## src/rtl/mips_ctrl_pkg.sv

```systemverilog
// Shared encodings for the multicycle MIPS control path: opcodes, FSM states,
// mux selects and the bundle of control strobes driven each cycle.
package mips_ctrl_pkg;

   localparam logic [5:0] OP_RTYPE = 6'b000000;
   localparam logic [5:0] OP_ADDI  = 6'b001000;
   localparam logic [5:0] OP_LW    = 6'b100011;
   localparam logic [5:0] OP_SW    = 6'b101011;
   localparam logic [5:0] OP_J     = 6'b000010;
   localparam logic [5:0] OP_BEQ   = 6'b000100;
   localparam logic [5:0] OP_BNE   = 6'b000101;

   typedef enum logic [3:0] {
      FETCH  = 4'd0,
      DECODE = 4'd1,
      EXEC_R = 4'd2,
      EXEC_I = 4'd3,
      MEM_RD = 4'd4,
      MEM_WR = 4'd5,
      WB_ALU = 4'd6,
      WB_MEM = 4'd7,
      BRANCH = 4'd8,
      JUMP   = 4'd9,
      TRAP   = 4'd10
   } state_t;

   localparam logic [1:0] PC_SRC_ALU    = 2'b00;
   localparam logic [1:0] PC_SRC_ALUOUT = 2'b01;
   localparam logic [1:0] PC_SRC_JUMP   = 2'b10;

   localparam logic [1:0] ALUB_RT     = 2'b00;
   localparam logic [1:0] ALUB_FOUR   = 2'b01;
   localparam logic [1:0] ALUB_IMM    = 2'b10;
   localparam logic [1:0] ALUB_IMM_SH = 2'b11;

   localparam logic [1:0] ALUOP_ADD   = 2'b00;
   localparam logic [1:0] ALUOP_SUB   = 2'b01;
   localparam logic [1:0] ALUOP_FUNCT = 2'b10;

   typedef struct packed {
      logic       mem_req;
      logic       mem_we;
      logic       i_or_d;
      logic       ir_write;
      logic       pc_write;
      logic [1:0] pc_src;
      logic       alu_src_a;
      logic [1:0] alu_src_b;
      logic [1:0] alu_op;
      logic       reg_write;
      logic       reg_dst;
      logic       mem_to_reg;
      logic       instr_done;
   } ctrl_t;

   localparam ctrl_t CTRL_NONE = ctrl_t'(16'h0000);

endpackage

```

## src/rtl/ctrl_timeout_timer.sv

```systemverilog
// Counts consecutive cycles of an unanswered memory request and flags expiry
// in the cycle the count reaches the limit while the request is still pending.
module ctrl_timeout_timer #(
   parameter int CNT_W          = 8,
   parameter int TIMEOUT_CYCLES = 255
) (
   input  logic clk,
   input  logic rst,
   input  logic run,
   input  logic clr,
   output logic expired
);

   localparam logic [CNT_W-1:0] LIMIT   = CNT_W'(TIMEOUT_CYCLES);
   localparam logic [CNT_W-1:0] CNT_MAX = {CNT_W{1'b1}};
   localparam logic [CNT_W-1:0] CNT_ONE = {{(CNT_W-1){1'b0}}, 1'b1};

   logic [CNT_W-1:0] cnt_r;

   // wait counter; saturates so a disabled timeout never wraps
   always_ff @(posedge clk) begin
      if (rst) begin
         cnt_r <= {CNT_W{1'b0}};
      end else if (clr) begin
         cnt_r <= {CNT_W{1'b0}};
      end else if (run && (cnt_r != CNT_MAX)) begin
         cnt_r <= cnt_r + CNT_ONE;
      end
   end

   assign expired = (TIMEOUT_CYCLES > 32'sd0) && run && (cnt_r == LIMIT);

endmodule

```

## src/rtl/multicycle_controller.sv

```systemverilog
// Multicycle MIPS sequencing FSM: per-state control strobes for PC, IR, the
// shared memory port, ALU muxes and register write, with sticky trap flags.
module multicycle_controller
   import mips_ctrl_pkg::*;
#(
   parameter int TIMEOUT_CYCLES = 255,
   parameter int CNT_W          = 8
) (
   input  logic       clk,
   input  logic       rst,
   input  logic [5:0] opcode,
   input  logic       zero,
   input  logic       mem_ack,
   output logic       mem_req,
   output logic       mem_we,
   output logic       i_or_d,
   output logic       ir_write,
   output logic       pc_write,
   output logic [1:0] pc_src,
   output logic       alu_src_a,
   output logic [1:0] alu_src_b,
   output logic [1:0] alu_op,
   output logic       reg_write,
   output logic       reg_dst,
   output logic       mem_to_reg,
   output logic       instr_done,
   output logic       illegal_op,
   output logic       bus_err,
   output logic [3:0] state_o
);

   state_t     state_r, next_s;
   logic [5:0] op_r;
   logic       illegal_r, bus_err_r;
   ctrl_t      ctrl_s, ctrl_out_s;
   logic       illegal_set_s, mem_state_s, run_s, clr_s, expired_s;

   // run is derived from state, not from ctrl_s, to keep the decode loop-free
   assign mem_state_s = (state_r == FETCH) || (state_r == MEM_RD) || (state_r == MEM_WR);
   assign run_s       = mem_state_s && !mem_ack;
   assign clr_s       = mem_ack || (next_s != state_r);

   ctrl_timeout_timer #(
      .CNT_W          (CNT_W),
      .TIMEOUT_CYCLES (TIMEOUT_CYCLES)
   ) u_timer (
      .clk     (clk),
      .rst     (rst),
      .run     (run_s),
      .clr     (clr_s),
      .expired (expired_s)
   );

   // state register, opcode latch and sticky error flags
   always_ff @(posedge clk) begin
      if (rst) begin
         state_r   <= FETCH;
         op_r      <= 6'd0;
         illegal_r <= 1'b0;
         bus_err_r <= 1'b0;
      end else begin
         state_r <= next_s;
         if (state_r == DECODE) op_r <= opcode;
         if (illegal_set_s) illegal_r <= 1'b1;
         if (expired_s) bus_err_r <= 1'b1;
      end
   end

   // next-state and per-state control decode
   always_comb begin
      ctrl_s        = CTRL_NONE;
      next_s        = state_r;
      illegal_set_s = 1'b0;
      case (state_r)
         FETCH: begin
            ctrl_s.mem_req   = 1'b1;
            ctrl_s.alu_src_b = ALUB_FOUR;
            ctrl_s.alu_op    = ALUOP_ADD;
            if (mem_ack) begin
               ctrl_s.ir_write = 1'b1;
               ctrl_s.pc_write = 1'b1;
               ctrl_s.pc_src   = PC_SRC_ALU;
               next_s          = DECODE;
            end else if (expired_s) begin
               next_s = TRAP;
            end else begin
               next_s = FETCH;
            end
         end
         DECODE: begin
            ctrl_s.alu_src_b = ALUB_IMM_SH;
            ctrl_s.alu_op    = ALUOP_ADD;
            case (opcode)
               OP_RTYPE:              next_s = EXEC_R;
               OP_ADDI, OP_LW, OP_SW: next_s = EXEC_I;
               OP_BEQ, OP_BNE:        next_s = BRANCH;
               OP_J:                  next_s = JUMP;
               default: begin
                  next_s        = TRAP;
                  illegal_set_s = 1'b1;
               end
            endcase
         end
         EXEC_R: begin
            ctrl_s.alu_src_a = 1'b1;
            ctrl_s.alu_src_b = ALUB_RT;
            ctrl_s.alu_op    = ALUOP_FUNCT;
            next_s           = WB_ALU;
         end
         EXEC_I: begin
            ctrl_s.alu_src_a = 1'b1;
            ctrl_s.alu_src_b = ALUB_IMM;
            ctrl_s.alu_op    = ALUOP_ADD;
            case (op_r)
               OP_LW:   next_s = MEM_RD;
               OP_SW:   next_s = MEM_WR;
               default: next_s = WB_ALU;
            endcase
         end
         MEM_RD: begin
            ctrl_s.mem_req = 1'b1;
            ctrl_s.i_or_d  = 1'b1;
            if (mem_ack) begin
               next_s = WB_MEM;
            end else if (expired_s) begin
               next_s = TRAP;
            end else begin
               next_s = MEM_RD;
            end
         end
         MEM_WR: begin
            ctrl_s.mem_req = 1'b1;
            ctrl_s.mem_we  = 1'b1;
            ctrl_s.i_or_d  = 1'b1;
            if (mem_ack) begin
               ctrl_s.instr_done = 1'b1;
               next_s            = FETCH;
            end else if (expired_s) begin
               next_s = TRAP;
            end else begin
               next_s = MEM_WR;
            end
         end
         WB_ALU: begin
            ctrl_s.reg_write  = 1'b1;
            ctrl_s.reg_dst    = (op_r == OP_RTYPE);
            ctrl_s.instr_done = 1'b1;
            next_s            = FETCH;
         end
         WB_MEM: begin
            ctrl_s.reg_write  = 1'b1;
            ctrl_s.mem_to_reg = 1'b1;
            ctrl_s.instr_done = 1'b1;
            next_s            = FETCH;
         end
         BRANCH: begin
            ctrl_s.alu_src_a  = 1'b1;
            ctrl_s.alu_src_b  = ALUB_RT;
            ctrl_s.alu_op     = ALUOP_SUB;
            ctrl_s.pc_src     = PC_SRC_ALUOUT;
            ctrl_s.pc_write   = ((op_r == OP_BEQ) && zero) || ((op_r == OP_BNE) && !zero);
            ctrl_s.instr_done = 1'b1;
            next_s            = FETCH;
         end
         JUMP: begin
            ctrl_s.pc_write   = 1'b1;
            ctrl_s.pc_src     = PC_SRC_JUMP;
            ctrl_s.instr_done = 1'b1;
            next_s            = FETCH;
         end
         TRAP:    next_s = TRAP;
         default: next_s = TRAP;
      endcase
   end

   // reset silences every output in the same cycle, including a pending request
   assign ctrl_out_s = rst ? CTRL_NONE : ctrl_s;

   assign mem_req    = ctrl_out_s.mem_req;
   assign mem_we     = ctrl_out_s.mem_we;
   assign i_or_d     = ctrl_out_s.i_or_d;
   assign ir_write   = ctrl_out_s.ir_write;
   assign pc_write   = ctrl_out_s.pc_write;
   assign pc_src     = ctrl_out_s.pc_src;
   assign alu_src_a  = ctrl_out_s.alu_src_a;
   assign alu_src_b  = ctrl_out_s.alu_src_b;
   assign alu_op     = ctrl_out_s.alu_op;
   assign reg_write  = ctrl_out_s.reg_write;
   assign reg_dst    = ctrl_out_s.reg_dst;
   assign mem_to_reg = ctrl_out_s.mem_to_reg;
   assign instr_done = ctrl_out_s.instr_done;
   assign illegal_op = illegal_r && !rst;
   assign bus_err    = bus_err_r && !rst;
   assign state_o    = rst ? 4'd0 : state_r;

endmodule

```

## config.mk

```make
export PLATFORM = asap7
export DESIGN_NAME = multicycle_controller
export DESIGN_NICKNAME = d
export VERILOG_FILES = /design/src/rtl/mips_ctrl_pkg.sv /design/src/rtl/ctrl_timeout_timer.sv /design/src/rtl/multicycle_controller.sv
export SDC_FILE = /design/constraint.sdc
export NUM_CORES = 1
export LEC_CHECK = 0
export BUFFER_PORTS_ARGS = -buffer_cell BUFx2_ASAP7_75t_R
export CAP_MARGIN = 20
export CORE_UTILIZATION = 54
export CORNER = WC
export CTS_CLUSTER_SIZE = 40
export DETAILED_ROUTE_END_ITERATION = 8
export PLACE_DENSITY = 0.76
export SETUP_SLACK_MARGIN = 30.0
export SYNTH_ARGS = -nofsm -noshare
export SYNTH_HDL_FRONTEND = slang
export SYNTH_SLANG_ARGS = --single-unit
export TNS_END_PERCENT = 50
```

## constraint.sdc

```tcl
# times in ps, capacitances in fF
create_clock -name clk -period 945 [get_ports clk]
set_clock_uncertainty 15 [all_clocks]
set_input_delay 94.5 -clock clk [delete_from_list [all_inputs] [get_ports clk]]
set_output_delay 94.5 -clock clk [all_outputs]
set_load 2 [all_outputs]
```

==> impl_results.md, run 1 <==
* Status: completed
* I/O pins at 32
* CP Launch Point: state_r[3]$_SDFF_PP0_
* Pwr per Cell Area at 3580 nW/µm²
* Arr. time, crit path at 449 ps
* Finished layout cell area at 23.4 µm²
* CTS tree: done
* Power share of the clock group at 0.112
* Max H-tree Level at 1
* Mapped Avg Cell Area at 0.126 µm²
* Die width at 8.27 µm
* Setup Fix Bufs, Post-CTS at 0
* Clock buffer depth at 2
* N_diodes at 0
* Adder-cell share of the synthesized area at 0
* Combinational fraction of design power at 0.502
* Via-per-instance ratio at 7.01
* Pin count of the biggest net entering global routing at 17
* DRT Wirelength at 421 µm
* Vias in the first global route at 1,553
* CTS root buf: BUFx2
* Area of the multi-input gates at 13.1 µm²
* # hold bufs at CTS at 0
* Antenna-violating nets left at 0
* Crit Path Max Fanout at 16
* Row cnt at 22
* Hold Startpoint: rst
* First-pass GRT wire length at 684 µm
* Grt ovf at 0
* Peak supply drop at 0.00124 V
* I/O Buffers at 31
* Fmax at 1790 MHz
* Crit end category: primary output
* Fin cells at 230
* Core area at 36.9 µm²
* Post-Syn Area at 21.2 µm²
* Final setup violation count at 0
* Register area at 5.83 µm²
* Slew margin rel. at 0.372
* Sink Count at 20
* R2R Setup Slk at 439 ps
* Die Height at 8.27 µm
* YS warnings at 1
* Worst-path clk slew at 59 ps
* Starting Density at 0.575
* Critical Path RT at 836 ps
* Async S/R FF share, synth at 0
* Syn_nets at 178
* Minimum clock period at 558 ps
* Final hold vios at 0
* Skew-Pair Late Insertion Delay at 71 ps
* Dominant synthesized flop cell: DFFHQNx1
* Net Sw Power at 34.5 µW
* DR iter-0 viols at 18
* Share of cells above drive strength 1 at 0.452
* GP Congestion at 0.487
* RR Startpoint: state_r[3]$_SDFF_PP0_
* P_int at 49.2 µW
* Fin util at 0.635
* CTS Buf Count at 3
* Share of synthesized area occupied by flip-flops and latches at 0.275
* Max Slew Vio Count at 0
* Synthesized flop and latch total at 20
* Worst hold path type: in -> reg
* Startpoint Class: register
* Seq pwr share at 0.386
* Simple-gate area share of the yosys netlist at 0.400
* Final period util at 0.591
* Post-DP HPWL at 332 µm
* Critical path type: reg -> out
* Largest family of logic cells by synthesized area: simple AND/OR/NAND/NOR gates
* Worst-Margin Slew at 201 ps
* Post-Place Cell Area at 23.1 µm²
* RSZ-0062 raised after global routing: no
* Leak at 297 nW
* Distinct cell type count after synthesis at 37
* Placed insts at 226
* Post-CTS sizing at 0
* Syn-to-layout area delta at 10.4%
* Net Sw Frac at 0.410
* Setup TNS at 0 ps
* Total GRT Usage at 0.0779
* Fin nets at 197
* Average routed wire per standard cell at 1.83 µm
* DRC violations left at 0
* Vias at 1,612
* Filler cells at 204
* Xor/xnor cell area share of the yosys netlist at 0.0604
* Pre-antenna DRT Iters at 3
* Synth Instances at 168
* Number of max-cap violations at 0
* Compound-cell area share of the yosys netlist at 0.157
* Full die area at 68.4 µm²
## worst max-delay path: stages, from the launching register on
cell and delay, ps:
DFFHQNx1 161, NAND2x2 54, NOR2x1 34, AND2x2 45, AO221x1 46, BUFx2 35
## cells in the mapped netlist, types with 2 or more instances
cell,number,share of area
AND2x2,5,0.021
AND5x1,3,0.016
XOR2x2,5,0.038
OR4x1,7,0.034
BUFx6f,2,0.014
NAND3x1,2,0.015
OA21x2,4,0.019
NOR2x1,13,0.054
AND4x2,9,0.049
AO21x1,5,0.021
AND4x1,6,0.029
OR2x2,7,0.029
AND5x2,2,0.027
OAI21x1,3,0.016
OR3x1,6,0.025
BUFx2,12,0.041
AND3x1,10,0.041
AOI21x1,2,0.011
OR5x1,2,0.011
NAND2x1,7,0.029
OA211x2,7,0.038
XNOR2x2,3,0.023
INVx1,13,0.027
DFFHQNx1,20,0.27
## metal layers
| metal | track usage | wire, µm | up-vias |
|---|---|---|---|
| M7 | 0 | 0 | - |
| M6 | 0 | 0 | 0 |
| M5 | 0.0232 | 13 | 0 |
| M4 | 0.0209 | 34 | 23 |
| M3 | 0.155 | 207 | 87 |
| M2 | 0.178 | 165 | 863 |
| M1 | - | - | 639 |
## power by group through the flow
stage	clock, mW	combinational (mW)	sequential (mW)
floorplan	0	0.0425	0.0294
global placement	0	0.0417	0.0331
detailed placement	0	0.0421	0.0333
CTS	0.00948	0.0422	0.0323
global route	0.0101	0.0441	0.0328
finish	0.00944	0.0422	0.0324
## sequential cells by signal (all words and copies together), names as in the netlist
| name | flops |
|---|---|
| op_r | 6 |
| u_timer.cnt_r | 8 |
| bus_err_r | 1 |
| illegal_r | 1 |
| state_r | 4 |
## path summary, 6_finish.rpt
check / cells after the start / endpoint
max: 5 / instr_done
min: 2 / bus_err_r$_SDFFE_PP0P_
max reg2reg: 5 / u_timer.cnt_r[7]$_SDFFE_PP0P_
min reg2reg: 1 / bus_err_r$_SDFFE_PP0P_
## cell families (layout without fill, tap and decap cells)
group,count (synthesis),count (layout)
and+or+nand+nor,82,82
buffers and inverters,31,49
AOI/OAI and AO/OA,27,27
DFF,20,20
xor gates and xnor gates,8,8
## layout by cell type, fill, tap and decap left out, types with 3 or more instances in the layout
cell type	count
BUFx2	34
DFFHQNx1	20
NOR2x1	13
INVx1	13
AND3x1	10
AND4x2	9
OR2x2	7
NAND2x1	7
OR4x1	7
OA211x2	7
AND4x1	6
OR3x1	6
AND2x2	5
AO21x1	5
XOR2x2	5
OA21x2	4
XNOR2x2	3
AND5x1	3
OAI21x1	3
## per-stage QoR
stage          hold WS, ps  total power [mW]  setup WS (ps)
2_1_floorplan         65.0            0.0719            516
3_3_place_gp          70.5            0.0748            460
3_5_place_dp          70.0            0.0753            452
4_1_cts               48.0            0.0840            390
5_1_grt               48.6            0.0869            372
6_report              49.5            0.0840            387
## area by class of cell
type / count / area share
Tap cell: 44 / 0.0548
Clock inverter: 1 / 0.00311
Sequential cell: 20 / 0.249
Multi-Input combinational cell: 117 / 0.559
Inverter: 14 / 0.0286
Clock buffer: 3 / 0.00933
Timing Repair Buffer: 31 / 0.0965
Power figures use the tool's default switching activity.
==> run 2, diff against run 1 <==
CORE_UTILIZATION = 50   (was 54)
PLACE_DENSITY = 0.74   (was 0.76)
clock period = 500 ps   (was 945 ps; I/O delays follow)
==> impl_results.md, run 2 (synthesized netlist as in run 1, its figures left out) <==
* Pwr per Cell Area at 6830 nW/µm² (was 3580 nW/µm²)
* Full die area at 72.5 µm² (was 68.4 µm²)
* Average routed wire per standard cell at 1.80 µm (was 1.83 µm)
* DR WL M4 at 43 µm (was 34 µm)
* Row cnt at 23 (was 22)
* Wire length on M3 at 219 µm (was 207 µm)
* Die width at 8.52 µm (was 8.27 µm)
* Die Height at 8.52 µm (was 8.27 µm)
* Cell count of the worst reg-to-reg path at 6 (was 5)
* CTS Buf Count at 3 (unchanged)
* WHS Path Cells at 2 (unchanged)
* N_diodes at 0 (unchanged)
* Sink Count at 20 (unchanged)
* Vias in the first global route at 1,592 (was 1,553)
* Slew margin rel. at 0.675 (was 0.372)
* First-pass GRT wire length at 720 µm (was 684 µm)
* WP buf/inv at 2 (was 1)
* Fmax at 2160 MHz
* Vias at 1,723 (was 1,612)
* Critical Path RT at 435 ps (was 836 ps)
* Worst path top cell family by delay: flip-flops (unchanged)
* Worst-path clk slew at 58 ps (was 59 ps)
* Arr. time, crit path at 398 ps (was 449 ps)
* I/O Buffers at 31 (unchanged)
* Max FFs per register at 8 (unchanged)
* # hold bufs at CTS at 0 (unchanged)
* Skew-Pair Late Insertion Delay at 72 ps (was 71 ps)
* Antenna-violating nets left at 0 (unchanged)
* Crit Path Max Fanout at 7 (was 16)
* Largest regs: u_timer.cnt_r (8), op_r (6), state_r (4) (unchanged)
* Pin count of the biggest net entering global routing at 13 (was 17)
* Fin nets at 210 (was 197)
* Hold Startpoint: rst (unchanged)
* Worst hold path type: in -> reg (unchanged)
* Grt ovf at 0 (unchanged)
* Hold path endpoint: state_r[0]$_SDFF_PP0_ (was bus_err_r$_SDFFE_PP0P_)
* Post-DP HPWL at 343 µm (was 332 µm)
* Slowest stage delay, CP at 124 ps (was 161 ps)
* Leak at 323 nW (was 297 nW)
* Pre-antenna DRT Iters at 2 (was 3)
* Commonest non-fill, non-tap cell in the layout: BUFx2 (unchanged)
* Share of cells above drive strength 1 at 0.508 (was 0.452)
* Crit end category: primary output (unchanged)
* Max H-tree Level at 1 (unchanged)
* Register area at 5.88 µm² (was 5.83 µm²)
* R2R Setup Slk at 44 ps (was 439 ps)
* Startpoint Class: register (unchanged)
* RR Startpoint: state_r[1]$_SDFF_PP0_ (was state_r[3]$_SDFF_PP0_)
* Core area at 40.2 µm² (was 36.9 µm²)
* Critical path type: reg -> out (unchanged)
* CTS tree: done (unchanged)
* Largest Register: u_timer.cnt_r (unchanged)
* Via-per-instance ratio at 7.03 (was 7.01)
* Most frequent cells in the layout: BUFx2 (43), DFFHQNx1 (17), NOR2x1 (13), INVx1 (13) (was BUFx2 (34), DFFHQNx1 (20), NOR2x1 (13), INVx1 (13), AND3x1 (10))
* Worst-Margin Slew at 104 ps (was 201 ps)
* CTS root buf: BUFx2 (unchanged)
* I/O pins at 32 (unchanged)
* Final hold vios at 0 (unchanged)
* R2r endpoint: u_timer.cnt_r[2]$_SDFFE_PP0P_ (was u_timer.cnt_r[7]$_SDFFE_PP0P_)
* Final period util at 0.927
* Max Slew Vio Count at 0 (unchanged)
* Clock buffer depth at 2 (unchanged)
* Number of max-cap violations at 0 (unchanged)
* Slowest cell on crit path: DFFHQNx2 (was DFFHQNx1)
* Final setup violation count at 0 (unchanged)
* GP Congestion at 0.540 (was 0.487)
* Filler cells at 218 (was 204)
* Area of the multi-input gates at 13.1 µm² (about the same)
* DR iter-0 viols at 43 (was 18)
* CP Cell Sequence: BUFx6f > AND2x2 > AND3x1 > OR3x1 > BUFx2 (was NAND2x2 > NOR2x1 > AND2x2 > AO221x1 > BUFx2)
* Peak supply drop at 0.00258 V (was 0.00124 V)
* Starting Density at 0.528 (was 0.575)
* Min Hold Slack at 2.56 ps (was 49.5 ps)
* DRT Wirelength at 441 µm (was 421 µm)
* Status: completed (unchanged)
* Minimum clock period at 463 ps
* Syn-to-layout area delta at 16.5% (was 10.4%)
* DRC violations left at 0 (unchanged)
* RSZ-0062 raised after global routing: yes (was no)
* Total GRT Usage at 0.0810 (was 0.0779)
* M2 wire length at 155 µm (was 165 µm)
* Setup TNS at 0 ps (unchanged)
[run 2: cell types whose count changed in the layout (fill, tap and decap cells not counted)]
cell      delta
DFFHQNx1     -3
AND3x2       +1
BUFx3        +1
AND3x1       -1
DFFHQNx2     +3
BUFx2        +9
BUFx6f       +3
[run 2: repair_timing]
item | in CTS | in global routing
gates resized for setup | 3 | 4
pin swaps | 0 | 0
gates cloned | 0 | 0
setup endpoints to repair | 12 | 3
setup buffers | 9 | 0
[run 2: power breakdown]
group	switching, mW	internal, mW
sequential	0.00664	0.0490
combinational	0.0487	0.0462
clock	0.0126	0.00557
total	0.0679	0.101
[run 2: area by class of cell]
cell class | count | share of cell area
clock inverter | 1 | 0.00295
sequential | 20 | 0.238
multi-input combinational | 117 | 0.530
tap | 46 | 0.0542
timing repair buffer | 44 | 0.139
clock buffer | 3 | 0.00884
inverter | 14 | 0.0271
[run 2: worst max path at each step]
| stage | to | start | cells after the start | slack [ps] |
|---|---|---|---|---|
| finish | pc_write | state_r[1]$_SDFF_PP0_ | 5 | 37 |
| global route | pc_write | state_r[1]$_SDFF_PP0_ | 5 | 28 |
| CTS | reg_dst | state_r[3]$_SDFF_PP0_ | 4 | 31 |
| detailed placement | u_timer.cnt_r[2]$_SDFFE_PP0P_ | state_r[1]$_SDFF_PP0_ | 5 | 31 |
| global placement | u_timer.cnt_r[2]$_SDFFE_PP0P_ | state_r[1]$_SDFF_PP0_ | 5 | 42 |
| floorplan | u_timer.cnt_r[2]$_SDFFE_PP0P_ | state_r[0]$_SDFF_PP0_ | 7 | 82 |
[run 2: worst reg2reg max path: cells and delay by family (launching register included)]
| kind | cells | stage delay [ps] |
|---|---|---|
| simple gates | 3 | 193 |
| flops | 1 | 115 |
| buf+inv | 2 | 69 |
| compound gates | 1 | 45 |
[run 2: layer usage]
layer  global-route usage  share of wire
M3                  0.162           0.50
M4                 0.0268          0.098
M7                      0              0
M2                  0.174           0.35
M5                 0.0306          0.052
M6                      0              0
[run 2: metrics by stage]
step / cells / util / area [µm²] / setup WS [ps] / power (mW)
5_1_grt: 245 / 0.614 / 24.7 / 27.8 / 0.175
3_3_place_gp: 232 / 0.584 / 23.5 / 42.1 / 0.142
3_5_place_dp: 232 / 0.584 / 23.5 / 31.0 / 0.143
6_report: 245 / 0.614 / 24.7 / 36.7 / 0.169
4_1_cts: 245 / 0.612 / 24.6 / 30.7 / 0.167
2_1_floorplan: 168 / - / 21.2 / 81.6 / 0.136
==> run 3, diff against run 2 <==
HOLD_SLACK_MARGIN = 8.0   (was not set)
==> impl_results.md, run 3 (synthesized netlist as in run 1, its figures left out) <==
* Net Sw Power at 68.1 µW (was 67.9 µW)
* Fin util at 0.618 (was 0.614)
* Core area at 40.2 µm² (unchanged)
* Clock buffer depth at 2 (unchanged)
* Final hold vios at 0 (unchanged)
* GP Congestion at 0.540 (unchanged)
* Max FFs per register at 8 (unchanged)
* CTS root buf: BUFx2 (unchanged)
* Vias in the first global route at 1,596 (was 1,592)
* Full die area at 72.5 µm² (unchanged)
* Via-per-instance ratio at 6.81 (was 7.03)
* DRT Wirelength at 437 µm (was 441 µm)
* Worst-Margin Slew at 104 ps (about the same)
* Number of max-cap violations at 0 (unchanged)
* Arr. time, crit path at 400 ps (was 398 ps)
* Min Hold Slack at 13.3 ps (was 2.56 ps)
* Grt ovf at 0 (unchanged)
* Largest Register: u_timer.cnt_r (unchanged)
* Placed insts at 232 (unchanged)
* CTS tree: done (unchanged)
* Crit end category: primary output (unchanged)
* DR iter-0 viols at 31 (was 43)
* Total GRT Usage at 0.0812 (was 0.0810)
* First-pass GRT wire length at 723 µm (was 720 µm)
* Slew margin rel. at 0.675 (about the same)
* Slowest stage delay, CP at 125 ps (was 124 ps)
* Starting Density at 0.528 (unchanged)
* CTS Buf Count at 3 (unchanged)
* Fmax at 2150 MHz (was 2160 MHz)
* Final setup violation count at 0 (unchanged)
* Skew-Pair Late Insertion Delay at 73 ps (was 72 ps)
* DRC violations left at 0 (unchanged)
* Die width at 8.52 µm (unchanged)
* Average routed wire per standard cell at 1.77 µm (was 1.80 µm)
* Peak supply drop at 0.00251 V (was 0.00258 V)
* Final period util at 0.929 (was 0.927)
* Crit Path Max Fanout at 7 (unchanged)
* Row cnt at 23 (unchanged)
* Power share of the clock group at 0.108 (was 0.107)
* Pwr per Cell Area at 6810 nW/µm² (was 6830 nW/µm²)
* Placement Setup Slack at 31.0 ps (unchanged)
* Antenna-violating nets left at 0 (unchanged)
* Pre-antenna DRT Iters at 3 (was 2)
* Worst-path clk slew at 59 ps (was 58 ps)
* WP buf/inv at 2 (unchanged)
* Fin cells at 247 (was 245)
* Vias at 1,682 (was 1,723)
* Status: completed (unchanged)
* Setup TNS at 0 ps (unchanged)
* I/O pins at 32 (unchanged)
* Worst path top cell family by delay: flip-flops (unchanged)
* Commonest non-fill, non-tap cell in the layout: BUFx2 (unchanged)
* Sink Count at 20 (unchanged)
* RSZ-0062 raised after global routing: yes (unchanged)
* Pin count of the biggest net entering global routing at 13 (unchanged)
* Startpoint Class: register (unchanged)
* Share of cells above drive strength 1 at 0.512 (was 0.508)
* Most frequent cells in the layout: BUFx2 (45), DFFHQNx1 (17), NOR2x1 (13), INVx1 (13) (was BUFx2 (43), DFFHQNx1 (17), NOR2x1 (13), INVx1 (13))
* Combinational fraction of design power at 0.563 (about the same)
* Largest regs: u_timer.cnt_r (8), op_r (6), state_r (4) (unchanged)
* Max Slew Vio Count at 0 (unchanged)
* Tot Pwr at 169 µW (about the same)
* Critical path type: reg -> out (unchanged)
* Seq pwr share at 0.329 (about the same)
* P_int at 101 µW (about the same)
* Critical Path RT at 435 ps (about the same)
* Net Sw Frac at 0.402 (about the same)
* Worst hold path type: in -> reg (unchanged)
* CP Cell Sequence: BUFx6f > AND2x2 > AND3x1 > OR3x1 > BUFx2 (unchanged)
* Syn-to-layout area delta at 17.2% (was 16.5%)
* Post-DP HPWL at 343 µm (unchanged)
* Slowest cell on crit path: DFFHQNx2 (unchanged)
* Minimum clock period at 465 ps (was 463 ps)
* I/O Buffers at 31 (unchanged)
* Die Height at 8.52 µm (unchanged)
* Min setup slack post-route at 35.4 ps (was 36.7 ps)
* Finished layout cell area at 24.9 µm² (was 24.7 µm²)
* Fin nets at 212 (was 210)
* Leak at 325 nW (was 323 nW)
* Post-Place Cell Area at 23.5 µm² (unchanged)
* N_diodes at 0 (unchanged)
* R2R Setup Slk at 43 ps (was 44 ps)
* Max H-tree Level at 1 (unchanged)
## run 3: changes by cell type in the layout (fill, tap and decap cells not counted)
| cell | previous run | this run |
|---|---|---|
| BUFx2 | 43 | 45 |
## run 3: routing by layer
layer / share of wire / vias to the layer above / global-route usage / wire, µm
M1: - / 669 / - / -
M5: 0.048 / 0 / 0.0306 / 21
M6: 0 / 0 / 0 / 0
M7: 0 / - / 0 / 0
M2: 0.35 / 871 / 0.175 / 155
M4: 0.096 / 25 / 0.0262 / 42
M3: 0.50 / 117 / 0.163 / 218
## run 3: worst paths after layout
check,from,end,depth (start not counted)
max,state_r[1]$_SDFF_PP0_,pc_write,5
min,opcode[1],op_r[1]$_SDFFE_PP0P_,2
max reg2reg,state_r[1]$_SDFF_PP0_,u_timer.cnt_r[2]$_SDFFE_PP0P_,6
min reg2reg,bus_err_r$_SDFFE_PP0P_,bus_err_r$_SDFFE_PP0P_,1
## run 3: timing repair
item	4_1_cts	5_1_grt
hold buffers	1	1
endpoints found under the hold margin	2	1
setup buffers	9	0
setup endpoints to repair	12	3
gates resized for setup	3	4
gates cloned	0	0
## run 3: layout make-up
cell class                      instances  area, µm²
Fill cell                             219       15.4
Multi-Input combinational cell        117       13.1
Sequential cell                        20       5.88
Timing Repair Buffer                   46       3.59
Tap cell                               46       1.34
Inverter                               14      0.671
Clock buffer                            3      0.219
Clock inverter                          1     0.0729
## run 3: power groups by stage
stage | sequential, mW | combinational, mW | clock [mW]
floorplan | 0.0555 | 0.0800 | 0
global placement | 0.0588 | 0.0836 | 0
detailed placement | 0.0592 | 0.0842 | 0
CTS | 0.0554 | 0.0937 | 0.0181
global route | 0.0562 | 0.0992 | 0.0196
finish | 0.0557 | 0.0954 | 0.0182
